**src/rtl/button_pkg.sv**
```systemverilog
// rtl/button_pkg.sv - shared types and constants for the button conditioner
package button_pkg;

    typedef enum logic [1:0] {
        ZERO  = 2'd0,
        WAIT1 = 2'd1,
        ONE   = 2'd2,
        WAIT0 = 2'd3
    } db_state_t;

    localparam int DB_CYCLES_20MS = 2_000_000;

    // A single-cycle debounce still needs a 1-bit counter to hold a value.
    function automatic int db_cnt_width(input int cycles);
        return (cycles > 1) ? $clog2(cycles) : 1;
    endfunction

endpackage

```
**src/rtl/debounce_channel.sv**
```systemverilog
// rtl/debounce_channel.sv - synchroniser, debounce FSM and edge pulses for one button
module debounce_channel
    import button_pkg::*;
#(
    parameter int DB_CYCLES = DB_CYCLES_20MS
) (
    input  logic clk,
    input  logic rst_n,
    input  logic btn_raw,
    output logic btn_level,
    output logic btn_rise,
    output logic btn_fall
);

    localparam int CNT_W = db_cnt_width(DB_CYCLES);
    localparam logic [CNT_W-1:0] CNT_MAX = CNT_W'(DB_CYCLES - 1);

    logic            s1_q, s2_q;
    db_state_t       state_q, state_d;
    logic [CNT_W-1:0] cnt_q, cnt_d;
    logic            level_q, level_d;
    logic            rise_q, rise_d;
    logic            fall_q, fall_d;

    always_comb begin
        state_d = state_q;
        cnt_d   = cnt_q;
        rise_d  = 1'b0;
        fall_d  = 1'b0;
        unique case (state_q)
            ZERO: begin
                if (s2_q) begin
                    state_d = WAIT1;
                    cnt_d   = '0;
                end
            end
            WAIT1: begin
                if (!s2_q) begin
                    state_d = ZERO;
                end else if (cnt_q == CNT_MAX) begin
                    state_d = ONE;
                    rise_d  = 1'b1;
                end else begin
                    cnt_d = cnt_q + CNT_W'(1);
                end
            end
            ONE: begin
                if (!s2_q) begin
                    state_d = WAIT0;
                    cnt_d   = '0;
                end
            end
            WAIT0: begin
                if (s2_q) begin
                    state_d = ONE;
                end else if (cnt_q == CNT_MAX) begin
                    state_d = ZERO;
                    fall_d  = 1'b1;
                end else begin
                    cnt_d = cnt_q + CNT_W'(1);
                end
            end
            default: state_d = ZERO;
        endcase
        level_d = (state_d == ONE) || (state_d == WAIT0);
    end

    always_ff @(posedge clk) begin
        if (!rst_n) begin
            s1_q    <= 1'b0;
            s2_q    <= 1'b0;
            state_q <= ZERO;
            cnt_q   <= '0;
            level_q <= 1'b0;
            rise_q  <= 1'b0;
            fall_q  <= 1'b0;
        end else begin
            s1_q    <= btn_raw;
            s2_q    <= s1_q;
            state_q <= state_d;
            cnt_q   <= cnt_d;
            level_q <= level_d;
            rise_q  <= rise_d;
            fall_q  <= fall_d;
        end
    end

    assign btn_level = level_q;
    assign btn_rise  = rise_q;
    assign btn_fall  = fall_q;

endmodule

```
**src/rtl/button_conditioner.sv**
```systemverilog
// rtl/button_conditioner.sv - N_BTN independent debounced button channels
module button_conditioner
    import button_pkg::*;
#(
    parameter int N_BTN     = 3,
    parameter int DB_CYCLES = DB_CYCLES_20MS
) (
    input  logic             clk,
    input  logic             rst_n,
    input  logic [N_BTN-1:0] btn_raw,
    output logic [N_BTN-1:0] btn_level,
    output logic [N_BTN-1:0] btn_rise,
    output logic [N_BTN-1:0] btn_fall
);

    for (genvar i = 0; i < N_BTN; i++) begin : g_chan
        debounce_channel #(
            .DB_CYCLES(DB_CYCLES)
        ) u_chan (
            .clk      (clk),
            .rst_n    (rst_n),
            .btn_raw  (btn_raw[i]),
            .btn_level(btn_level[i]),
            .btn_rise (btn_rise[i]),
            .btn_fall (btn_fall[i])
        );
    end

endmodule

```
**config.mk**
```make
export PLATFORM = asap7
export DESIGN_NAME = button_conditioner
export DESIGN_NICKNAME = d
export VERILOG_FILES = /design/src/rtl/button_pkg.sv /design/src/rtl/debounce_channel.sv /design/src/rtl/button_conditioner.sv
export SDC_FILE = /design/constraint.sdc
export NUM_CORES = 1
export LEC_CHECK = 0
export ABC_AREA = 1
export BUFFER_PORTS_ARGS = -buffer_cell BUFx2_ASAP7_75t_R
export CAP_MARGIN = 40
export CORE_MARGIN = 2
export CORE_UTILIZATION = 28
export CORNER = BC
export DETAILED_ROUTE_END_ITERATION = 10
export GPL_ROUTABILITY_DRIVEN = 0
export PLACE_DENSITY_LB_ADDON = 0.25
export SETUP_SLACK_MARGIN = 15.0
export SYNTH_ARGS = -nofsm -noshare
export SYNTH_HDL_FRONTEND = slang
export SYNTH_SLANG_ARGS = --single-unit
```
**constraint.sdc**
```tcl
# times in ps, capacitances in fF
create_clock -name clk -period 200 [get_ports clk]
set_clock_uncertainty 10 [all_clocks]
set_input_delay 0 -clock clk [delete_from_list [all_inputs] [get_ports clk]]
set_output_delay 0 -clock clk [all_outputs]
set_load 2 [all_outputs]
```
==> results of run 1 <==
path summary, 6_finish.rpt:
path	start	end	slack, ps	cells past startpoint
worst max-delay path	g_chan[1].u_chan.cnt_q[1]	g_chan[1].u_chan.cnt_q[8]	2	9
worst max register to register	g_chan[1].u_chan.cnt_q[1]	g_chan[1].u_chan.cnt_q[8]	2	9
worst min-delay path	rst_n	g_chan[1].u_chan.btn_fall	2	6
worst min register to register	g_chan[1].u_chan.s1_q	g_chan[1].u_chan.s2_q	22	1
cells in the mapped netlist (2+ instances only):
| library cell | n | area (sq um) |
|---|---|---|
| AND3x1 | 13 | 1.14 |
| NAND3x1 | 24 | 3.85 |
| BUFx3 | 9 | 0.787 |
| AOI211x1 | 2 | 0.350 |
| OA21x2 | 18 | 1.84 |
| AND4x2 | 2 | 0.233 |
| AND4x1 | 6 | 0.612 |
| BUFx2 | 38 | 2.77 |
| XNOR2x2 | 3 | 0.481 |
| BUFx4f | 3 | 0.350 |
| NOR2x1 | 133 | 11.6 |
| INVx1 | 103 | 4.51 |
| XOR2x2 | 27 | 4.33 |
| NOR2x2 | 8 | 1.17 |
| AND2x2 | 15 | 1.31 |
| AOI21x1 | 78 | 9.10 |
| NAND2x1 | 196 | 17.1 |
| DFFHQNx1 | 81 | 23.6 |
| OAI21x1 | 10 | 1.17 |
| AO21x1 | 11 | 0.962 |
| NAND2x2 | 5 | 0.729 |
| NOR3x1 | 22 | 3.53 |
layout make-up:
type	count	area [sq um]	share of cell area, %
tap	132	3.85	3.23
multi-input combinational	574	65.2	54.7
clock inverter	3	0.248	0.208
sequential	81	23.8	20.0
inverter	105	4.78	4.01
clock buffer	12	1.62	1.36
timing repair buffer	213	19.7	16.5
power by group:
| part | internal (W) | switching [W] | total, W | leakage (nW) |
|---|---|---|---|---|
| sequential | 0.000609 | 0.00000397 | 0.000613 | 13.9 |
| combinational | 0.0000274 | 0.0000549 | 0.0000824 | 72.6 |
| clock | 0.000217 | 0.000230 | 0.000448 | 1.55 |
cell families (layout without fill, tap and decap cells):
group / after synthesis / count (layout) / synth area share [%]
compound gates: 119 / 119 / 14.6
xor+xnor: 30 / 30 / 5.23
buf+inv: 156 / 333 / 9.45
flops: 81 / 81 / 25.7
simple gates: 425 / 425 / 45.1
per-stage QoR:
step	setup slack (ps)	utilization, %	std cells	hold WS (ps)	TNS, ps
6_report	1.94	37.1	1120	2.23	0
2_1_floorplan	-10.7	-	811	-7.85	-227
4_1_cts	2.88	36.5	1105	0.00128	0
5_1_grt	-4.15	37.1	1120	2.38	-61.1
3_5_place_dp	-3.05	33.7	1035	3.91	-9.22
3_3_place_gp	-2.01	33.7	1035	3.97	-3.86
worst register-to-register path: stages, from the launching register on:
cell      delay, ps
DFFHQNx1         47
NOR2x2           16
BUFx6f           17
AND2x4           14
NAND2x2          10
NOR3x1           15
AOI21x1          17
BUFx6f           19
NAND2x1          13
AOI21x1           8
layer usage:
| layer | up-vias | global-route usage, % | part of all wire [%] |
|---|---|---|---|
| M7 | - | 0 | 0 |
| M6 | 0 | 0 | 0 |
| M5 | 0 | 0.939 | 1.2 |
| M4 | 19 | 1.32 | 3.0 |
| M3 | 98 | 10.0 | 51 |
| M2 | 3418 | 10.7 | 44 |
| M1 | 2818 | - | - |
state kept, by name (all words and copies together), names as in the netlist:
| signal | count |
|---|---|
| g_chan.u_chan.btn_rise | 3 |
| g_chan.u_chan.s1_q | 3 |
| g_chan.u_chan.state_q | 5 |
| g_chan.u_chan.cnt_q | 63 |
| g_chan.u_chan.btn_fall | 3 |
| g_chan.u_chan.s2_q | 3 |
| g_chan.u_chan.btn_level | 1 |
repair_timing:
item | in CTS | in global routing
hold endpoints to repair | 53 | 0
resized for setup | 51 | 13
endpoints found under the setup margin | 65 | 69
setup buffers | 34 | 15
pin swaps | 67 | 31
cloned | 4 | 0
hold buffers | 17 | 0
==> summary.md, run 1 <==
| Metric | Value |
|---|---|
| Async set or reset register ratio after synthesis | `0%` |
| CTS Buf Count | `9` |
| Ant diodes | `0` |
| Placed Instance Area | `108 sq um` |
| WP data required | `approximately 230 ps` |
| Initial core utilization | `about 29%` |
| WP buf/inv | `2` |
| Slowest CP cell | `DFFHQNx1` |
| M4 Routed Length | `approximately 55 um` |
| Fin area | `between 100 and 150 sq um` |
| LEAKAGE | `slightly below 90 nW` |
| # port buffers | `13` |
| Final ANT Viol Nets | `0` |
| Row count | `66` |
| Remaining global-route overflow | `0` |
| Drt drc | `0` |
| Routed wl M3 | `929 um` |
| Yosys reg bits | `between 80 and 90` |
| Total Power | `around 0.0011 W` |
| Predominant post-synthesis flop cell | `DFFHQNx1` |
| Worst-Margin Slew | `roughly 110 ps` |
| Sink Count | `81` |
| Crit. End Element | `register` |
| Die Area | `490 sq um` |
| Final setup viols | `0` |
| Die X | `about 22 um` |
| WL M2 | `approximately 800 um` |
| Filler instances | `between 1500 and 2000` |
| Pwr Density | `~9600 nW/um^2` |
| Worst Path Arrival | `approximately 230 ps` |
| Area grow syn2layout | `29.6%` |
| Final WL | `roughly 1800 um` |
| Synth unique cells | `26` |
| Post-Syn Nets | `816` |
| Pin count of the biggest net entering global routing | `29` |
| Global-route wire length before repair | `2990 um` |
| GRT Util Overall | `roughly 4.8%` |
| RSZ-0062 raised after global routing | `yes` |
| Clk pin slew, worst setup/hold paths | `between 20 and 25 ps` |
| Slew Viols, Final | `0` |
| Gate Count Post-Synth | `811` |
| Root buffer cell | `BUFx4` |
| Worst VDD drop | `0.00339 V` |
| Status | `finished, final reports clean` |
| Fin crit share | `between 90 and 100%` |
| Clk Latency, worst-skew pair | `about 50 ps` |
| Tmin final | `slightly below 200 ps` |
| Nets | `989` |
| Endpoints failing hold | `0` |
| Ratio of cells with drive above 1 in the final layout | `approximately 42%` |
| Slowest cell delay on critical path | `47 ps` |
| Yosys warning total | `1` |
| Hold WC Path Type | `input port to register` |
| Die height | `22.1 um` |
| Synthesized cell area | `between 90 and 100 sq um` |
| CTS HTree Levels | `3` |
| Mapped Avg Cell Area | `0.113 sq um` |
| Seq/Total Area, Yosys | `between 20% and 30%` |
| Via count | `6353` |
| CTS tree | `done` |
| Most frequent cells in the layout | `157 x BUFx3, 129 x NAND2x1, 118 x NOR2x1, 95 x INVx1, 78 x AOI21x1` |
| Clk buf depth | `2` |
| Post-DR vias/cell | `between 5 and 6` |
| DP HPWL | `1400 um` |
| Core area | `321 sq um` |
| Vias in the first global route | `about 6000` |
| Maxcap violations | `0` |
| Top-Level Pins | `14` |
| Crit-path max FO | `5` |
| Drt pass-1 iters | `4` |
| Most common cell after layout, fill and taps aside | `BUFx3` |
| Startpoint types | `register` |
| Iteration-0 DRC Markers | `66` |
| FMAX | `5.05 GHz` |
| Crit path cell chain | `NOR2x2, BUFx6f, AND2x4, NAND2x2, NOR3x1, AOI21x1, BUFx6f, NAND2x1, AOI21x1` |
| Setup CP Type | `register to register` |
| CP delay by family, top | `simple AND/OR/NAND/NOR gates` |
| Max-slew headroom | `between 60 and 70%` |
| WL/cell | `approximately 1.6 um` |
Note: power is estimated with default switching activity, not from simulation.
==> inputs of run 2 (changes only) <==
--- a/config.mk
+++ b/config.mk
@@ -11,6 +11,7 @@
 export CORE_MARGIN = 2
 export CORE_UTILIZATION = 28
 export CORNER = BC
+export CTS_BUF_LIST = BUFx8_ASAP7_75t_R
 export DETAILED_ROUTE_END_ITERATION = 10
 export GPL_ROUTABILITY_DRIVEN = 0
 export PLACE_DENSITY_LB_ADDON = 0.25
==> run 2 against run 1 <==
Compared with the run above:
- clock power up 2%
- worst hold slack better by 3.2 ps
- first-iteration DRC count up 14%
==> summary.md, run 2 (same netlist as run 1, synthesis figures left out) <==
| Metric | Value |
|---|---|
| Clk Latency, worst-skew pair | `43 ps (was 51 ps)` |
| Global-route wire length before repair | `3000 um (was 2990 um)` |
| Endpoints failing hold | `0 (unchanged)` |
| Worst-Margin Slew | `104 ps (was 107 ps)` |
| Core area | `321 sq um (unchanged)` |
| Most common cell after layout, fill and taps aside | `BUFx3 (unchanged)` |
| FMAX | `5.10 GHz (was 5.05 GHz)` |
| CP endpoint | `g_chan[1].u_chan.cnt_q[14] (was g_chan[1].u_chan.cnt_q[8])` |
| Drt drc | `0 (unchanged)` |
| Worst VDD drop | `0.00399 V (was 0.00339 V)` |
| Register area | `23.8 sq um (unchanged)` |
| Drt pass-1 iters | `3 (was 4)` |
| Largest regs | `g_chan.u_chan.cnt_q x63, g_chan.u_chan.state_q x5 (unchanged)` |
| WP data required | `219 ps (was 227 ps)` |
| GRT Util Overall | `4.79% (was 4.77%)` |
| Final ANT Viol Nets | `0 (unchanged)` |
| LEAKAGE | `92.9 nW (was 88.1 nW)` |
| Final setup viols | `0 (unchanged)` |
| Clk pin slew, worst setup/hold paths | `14 ps (was 21 ps)` |
| Post-DR vias/cell | `5.66 (was 5.67)` |
| Multi-input logic area | `66.3 sq um (was 65.2 sq um)` |
| Setup CP Type | `register to register (unchanged)` |
| Sink Count | `81 (unchanged)` |
| Pwr Density | `9540 nW/um^2 (was 9580 nW/um^2)` |
| Filler instances | `1639 (unchanged)` |
| Pin count of the biggest net entering global routing | `29 (unchanged)` |
| # port buffers | `13 (unchanged)` |
| Final WL | `1840 um (was 1810 um)` |
| Worst Path Arrival | `215 ps (was 225 ps)` |
| Slew Viols, Final | `0 (unchanged)` |
| RSZ-0062 raised after global routing | `yes (unchanged)` |
| Hold path depth | `6 (unchanged)` |
| WL/cell | `1.63 um (was 1.61 um)` |
| Fin Setup TNS | `0 ps (unchanged)` |
| Maxcap violations | `0 (unchanged)` |
| Root buffer cell | `BUFx8 (was BUFx4)` |
| CTS tree | `done (unchanged)` |
| Worst reg2reg setup slack | `4 ps (was 2 ps)` |
| DP HPWL | `1400 um (unchanged)` |
| Most frequent cells in the layout | `163 x BUFx3, 119 x NOR2x1, 117 x NAND2x1, 95 x INVx1, 84 x NAND2x2 (was 157 x BUFx3, 129 x NAND2x1, 118 x NOR2x1, 95 x INVx1, 78 x AOI21x1)` |
| Die height | `22.1 um (unchanged)` |
| CTS HTree Levels | `3 (unchanged)` |
| Hold WC Path Type | `input port to register (unchanged)` |
| Number of flip-flops in the largest register | `63 (unchanged)` |
| FF-to-FF path depth | `9 (unchanged)` |
| Worst r2r src | `g_chan[1].u_chan.cnt_q[0] (was g_chan[1].u_chan.cnt_q[1])` |
| Max-slew headroom | `67.5% (was 66.7%)` |
| Tmin final | `196 ps (was 198 ps)` |
| Status | `finished, final reports clean (unchanged)` |
| Ant diodes | `0 (unchanged)` |
| Largest reg by FF count | `g_chan.u_chan.cnt_q (unchanged)` |
| Clk buf depth | `2 (unchanged)` |
| Via count | `6397 (was 6353)` |
| Critical path startpoint | `g_chan[1].u_chan.cnt_q[0] (was g_chan[1].u_chan.cnt_q[1])` |
| RR Endpoint | `g_chan[1].u_chan.cnt_q[14] (was g_chan[1].u_chan.cnt_q[8])` |
| Initial core utilization | `28.6% (unchanged)` |
| Total Power | `0.00117 W (was 0.00114 W)` |
| Iteration-0 DRC Markers | `75 (was 66)` |
| Crit. End Element | `register (unchanged)` |
| CTS Buf Count | `9 (unchanged)` |
| Row count | `66 (unchanged)` |
| Nets | `999 (was 989)` |
| Remaining global-route overflow | `0 (unchanged)` |
| Crit-path max FO | `3 (was 5)` |
| Ratio of cells with drive above 1 in the final layout | `44.1% (was 42.1%)` |
| Die Area | `490 sq um (unchanged)` |
| Area grow syn2layout | `32.8% (was 29.6%)` |
| Top-Level Pins | `14 (unchanged)` |
| Die X | `22.1 um (unchanged)` |
| Fin crit share | `98.0% (was 99.0%)` |
| Startpoint types | `register (unchanged)` |
| Vias in the first global route | `6175 (was 6170)` |
run 2: cell count changes in the layout (fill, tap and decap cells not counted), sizes merged:
| cell | change |
|---|---|
| INV | +3 |
| BUF | +7 |
run 2: power by group:
| group | switching [W] | total (W) | leakage [nW] | internal (W) |
|---|---|---|---|---|
| combinational | 0.0000596 | 0.0000918 | 77.3 | 0.0000321 |
| sequential | 0.00000393 | 0.000617 | 13.9 | 0.000613 |
| clock | 0.000239 | 0.000456 | 1.65 | 0.000217 |
run 2: routing by layer:
layer | wire length [um] | track usage [%] | up-vias
M7 | 0 | 0 | -
M6 | 0 | 0 | 0
M5 | 25 | 1.01 | 0
M4 | 55 | 1.35 | 20
M3 | 940 | 9.93 | 85
M2 | 822 | 10.8 | 3457
M1 | - | - | 2835
run 2: cell type report:
cell class | count | share of cell area (%)
repair buffers | 223 | 17.6
flip-flops and latches | 81 | 19.5
multi-input cells | 574 | 54.2
inverters | 105 | 3.89
clock inverters | 6 | 0.346
clock buffers | 9 | 1.29
well taps | 132 | 3.15
run 2: how the worst min path moves through the flow:
stage / slack, ps / end / from
floorplan: -8 / g_chan[0].u_chan.s1_q / btn_raw[0]
global placement: 4 / g_chan[0].u_chan.s1_q / btn_raw[0]
detailed placement: 4 / g_chan[0].u_chan.s1_q / btn_raw[0]
CTS: 2 / g_chan[0].u_chan.s1_q / btn_raw[0]
global route: 3 / g_chan[0].u_chan.s1_q / btn_raw[0]
finish: 5 / g_chan[0].u_chan.s1_q / btn_raw[0]
run 2: critical path: stages, from the launching register on:
cell and delay, ps:
DFFHQNx2 46, NOR2x2 15, BUFx6f 16, AND2x4 14, NAND2x2 9, NOR3x1 14, AOI21x1 17, BUFx3 22
NAND2x2 7, AOI21x1 8
run 2: timing repair:
action,in CTS,in global routing
gates resized for setup,35,53
setup buffers,36,24
cloned,3,3
hold endpoints to repair,47,0
endpoints found under the setup margin,65,67
hold buffers,14,0
pin swaps,53,58
run 2: metrics by stage:
stage	hold WS, ps	utilization, %	instances	instance area (sq um)	worst slack (ps)
final	5.42	38.0	1130	122	4.10
after global routing	3.44	38.0	1130	122	-3.42
after CTS	2.16	36.3	1103	117	3.52
after detailed placement	3.91	33.7	1035	108	-3.05
after global placement	3.97	33.7	1035	108	-2.01
after floorplan	-7.85	-	811	95.7	-10.7
==> inputs of run 3 (changes only) <==
--- a/config.mk
+++ b/config.mk
@@ -9,7 +9,7 @@
 export BUFFER_PORTS_ARGS = -buffer_cell BUFx2_ASAP7_75t_R
 export CAP_MARGIN = 40
 export CORE_MARGIN = 2
-export CORE_UTILIZATION = 28
+export CORE_UTILIZATION = 58
 export CORNER = BC
 export CTS_BUF_LIST = BUFx8_ASAP7_75t_R
 export DETAILED_ROUTE_END_ITERATION = 10
==> run 3 against run 2 <==
Compared with the run above:
- the run now ends with setup timing unresolved
- setup slack worse by 7.3 ps
- final cell count fell by 4.5%
- combinational power decreased by 4.9%
- via count grew 8.2%
- flip-flop and latch count unchanged
- first-iteration DRC count rose by 19%
- die area shrank 44%
- global-route usage increased by 3.3 points
- critical path type unchanged
- largest cell class unchanged
==> summary.md, run 3 (same netlist as run 1, synthesis figures left out) <==
| Metric | Value |
|---|---|
| Top-Level Pins | `14 (unchanged)` |
| FMAX | `4.92 GHz (was 5.10 GHz)` |
| Max-slew headroom | `77.1% (was 67.5%)` |
| Startpoint types | `register (unchanged)` |
| Vias in the first global route | `6550 (was 6175)` |
| Die height | `16.6 um (was 22.1 um)` |
| Slowest cell delay on critical path | `48 ps (was 46 ps)` |
| CTS Buf Count | `9 (unchanged)` |
| Tmin final | `203 ps (was 196 ps)` |
| CP delay by family, top | `simple AND/OR/NAND/NOR gates (unchanged)` |
| Drt drc | `0 (unchanged)` |
| LEAKAGE | `92.0 nW (was 92.9 nW)` |
| Filler instances | `666 (was 1639)` |
| Clk Latency, worst-skew pair | `42 ps (was 43 ps)` |
| Die Area | `275 sq um (was 490 sq um)` |
| Fin Setup TNS | `-6.67 ps (was 0 ps)` |
| Row count | `46 (was 66)` |
| Worst Path Arrival | `222 ps (was 215 ps)` |
| Remaining global-route overflow | `0 (unchanged)` |
| Ant diodes | `0 (unchanged)` |
| Sink Count | `81 (unchanged)` |
| Crit path cell chain | `BUFx6f, NAND2x2, NOR2x1, NAND2x1, NOR3x1, AOI21x1, BUFx6f, NAND2x2, AOI21x1 (was NOR2x2, BUFx6f, AND2x4, NAND2x2, NOR3x1, AOI21x1, BUFx3, NAND2x2, AOI21x1)` |
| Most frequent cells in the layout | `151 x BUFx3, 118 x NOR2x1, 107 x NAND2x1, 97 x INVx1, 94 x NAND2x2 (was 163 x BUFx3, 119 x NOR2x1, 117 x NAND2x1, 95 x INVx1, 84 x NAND2x2)` |
| Routed wl M3 | `1090 um (was 940 um)` |
| Dpl ws | `-2.71 ps (was -3.05 ps)` |
| CTS HTree Levels | `3 (unchanged)` |
| Worst-Margin Slew | `73.4 ps (was 104 ps)` |
| Slowest CP cell | `DFFHQNx2 (unchanged)` |
| Failing checks | `setup timing` |
| Highest metal used | `M5 (unchanged)` |
| Hold WC Path Type | `input port to register (unchanged)` |
| # port buffers | `13 (unchanged)` |
| GRT Util Overall | `8.06% (was 4.79%)` |
| Area grow syn2layout | `30.7% (was 32.8%)` |
| Ratio of cells with drive above 1 in the final layout | `44.7% (was 44.1%)` |
| Initial core utilization | `59.1% (was 28.6%)` |
| Nets | `987 (was 999)` |
| Die X | `16.6 um (was 22.1 um)` |
| Setup slack after layout | `-3.25 ps (was 4.10 ps)` |
| Root buffer cell | `BUFx8 (unchanged)` |
| WL M2 | `677 um (was 822 um)` |
| Pin count of the biggest net entering global routing | `32 (was 29)` |
| Slew Viols, Final | `0 (unchanged)` |
| Largest reg by FF count | `g_chan.u_chan.cnt_q (unchanged)` |
| Number of flip-flops in the largest register | `63 (unchanged)` |
| Global-route wire length before repair | `2990 um (was 3000 um)` |
| Pwr Density | `9590 nW/um^2 (was 9540 nW/um^2)` |
| Clk pin slew, worst setup/hold paths | `13 ps (was 14 ps)` |
| Status | `finished, violations left (was finished, final reports clean)` |
| Worst VDD drop | `0.00437 V (was 0.00399 V)` |
| Most common cell after layout, fill and taps aside | `BUFx3 (unchanged)` |
| WP data required | `219 ps (about the same)` |
| Endpoints failing hold | `0 (unchanged)` |
| Drt pass-1 iters | `4 (was 3)` |
| Final setup viols | `4 (was 0)` |
| Core area | `156 sq um (was 321 sq um)` |
| DP HPWL | `1320 um (was 1400 um)` |
| WL/cell | `1.79 um (was 1.63 um)` |
| Crit. End Element | `register (unchanged)` |
| Placed Instance Area | `105 sq um (was 108 sq um)` |
| Setup CP Type | `register to register (unchanged)` |
| Fin area | `120 sq um (was 122 sq um)` |
| Fin crit share | `102% (was 98.0%)` |
| Maxcap violations | `0 (unchanged)` |
| Via count | `6919 (was 6397)` |
| CTS tree | `done (unchanged)` |
| Clk buf depth | `2 (unchanged)` |
| Final ANT Viol Nets | `0 (unchanged)` |
| RSZ-0062 raised after global routing | `yes (unchanged)` |
| WP buf/inv | `2 (unchanged)` |
| Final WL | `1930 um (was 1840 um)` |
| Iteration-0 DRC Markers | `89 (was 75)` |
| M4 Routed Length | `127 um (was 55 um)` |
| Final Core Density | `77.3% (was 38.0%)` |
| Post-DR vias/cell | `6.41 (was 5.66)` |
| Crit-path max FO | `7 (was 3)` |
| Largest regs | `g_chan.u_chan.cnt_q x63, g_chan.u_chan.state_q x5 (unchanged)` |
[run 3: changes by cell type in the layout (fill, tap and decap cells not counted), sizes merged]
cell,before,now
BUF,232,220
INV,111,112
[run 3: layout make-up]
cell class              count  area [sq um]  share of cell area (%)
inverters                 105          4.81                    4.00
multi-input cells         574          66.6                    55.4
well taps                  92          2.68                    2.23
repair buffers            211          20.3                    16.9
clock buffers               9          1.57                    1.31
clock inverters             7         0.394                   0.327
flip-flops and latches     81          23.9                    19.9
[run 3: worst reg2reg max path: cells and delay by family (launching register included)]
| family | cells | stage delay [ps] |
|---|---|---|
| DFF | 1 | 48 |
| and+or+nand+nor | 5 | 65 |
| buffers and inverters | 2 | 40 |
| AOI/OAI and AO/OA | 2 | 27 |
[run 3: worst paths after layout]
check,start,to,slack (ps),cells after the start
setup / recovery,g_chan[1].u_chan.cnt_q[7],g_chan[1].u_chan.cnt_q[14],-3,9
hold / removal,rst_n,g_chan[1].u_chan.cnt_q[0],6,5
setup reg to reg,g_chan[1].u_chan.cnt_q[7],g_chan[1].u_chan.cnt_q[14],-3,9
hold reg to reg,g_chan[2].u_chan.s1_q,g_chan[2].u_chan.s2_q,24,1
[run 3: report_power, final]
| part | internal [W] | switching, W | total [W] |
|---|---|---|---|
| registers | 0.000613 | 0.00000376 | 0.000617 |
| logic | 0.0000297 | 0.0000575 | 0.0000873 |
| clock network | 0.000216 | 0.000233 | 0.000448 |
[run 3: timing repair]
item	CTS	global route
setup buffers	40	33
cloned	5	1
pin swaps	47	72
endpoints found under the setup margin	66	68
hold buffers	14	0
resized for setup	42	58
hold endpoints to repair	19	0
[run 3: through the flow]
| stage | hold slack, ps | cells | total power (W) |
|---|---|---|---|
| after floorplan | -7.85 | 811 | 0.000695 |
| after global placement | 3.78 | 970 | 0.000708 |
| after detailed placement | 4.06 | 970 | 0.000708 |
| after CTS | 1.85 | 1045 | 0.00115 |
| after global routing | 5.16 | 1079 | 0.00117 |
| final | 5.80 | 1079 | 0.00115 |
[run 3: layer usage]
metal / vias up / track usage [%]
M1: 2816 / -
M2: 3779 / 17.2
M3: 289 / 17.9
M4: 35 / 1.28
M5: 0 / 2.11
M6: 0 / 0
M7: - / 0
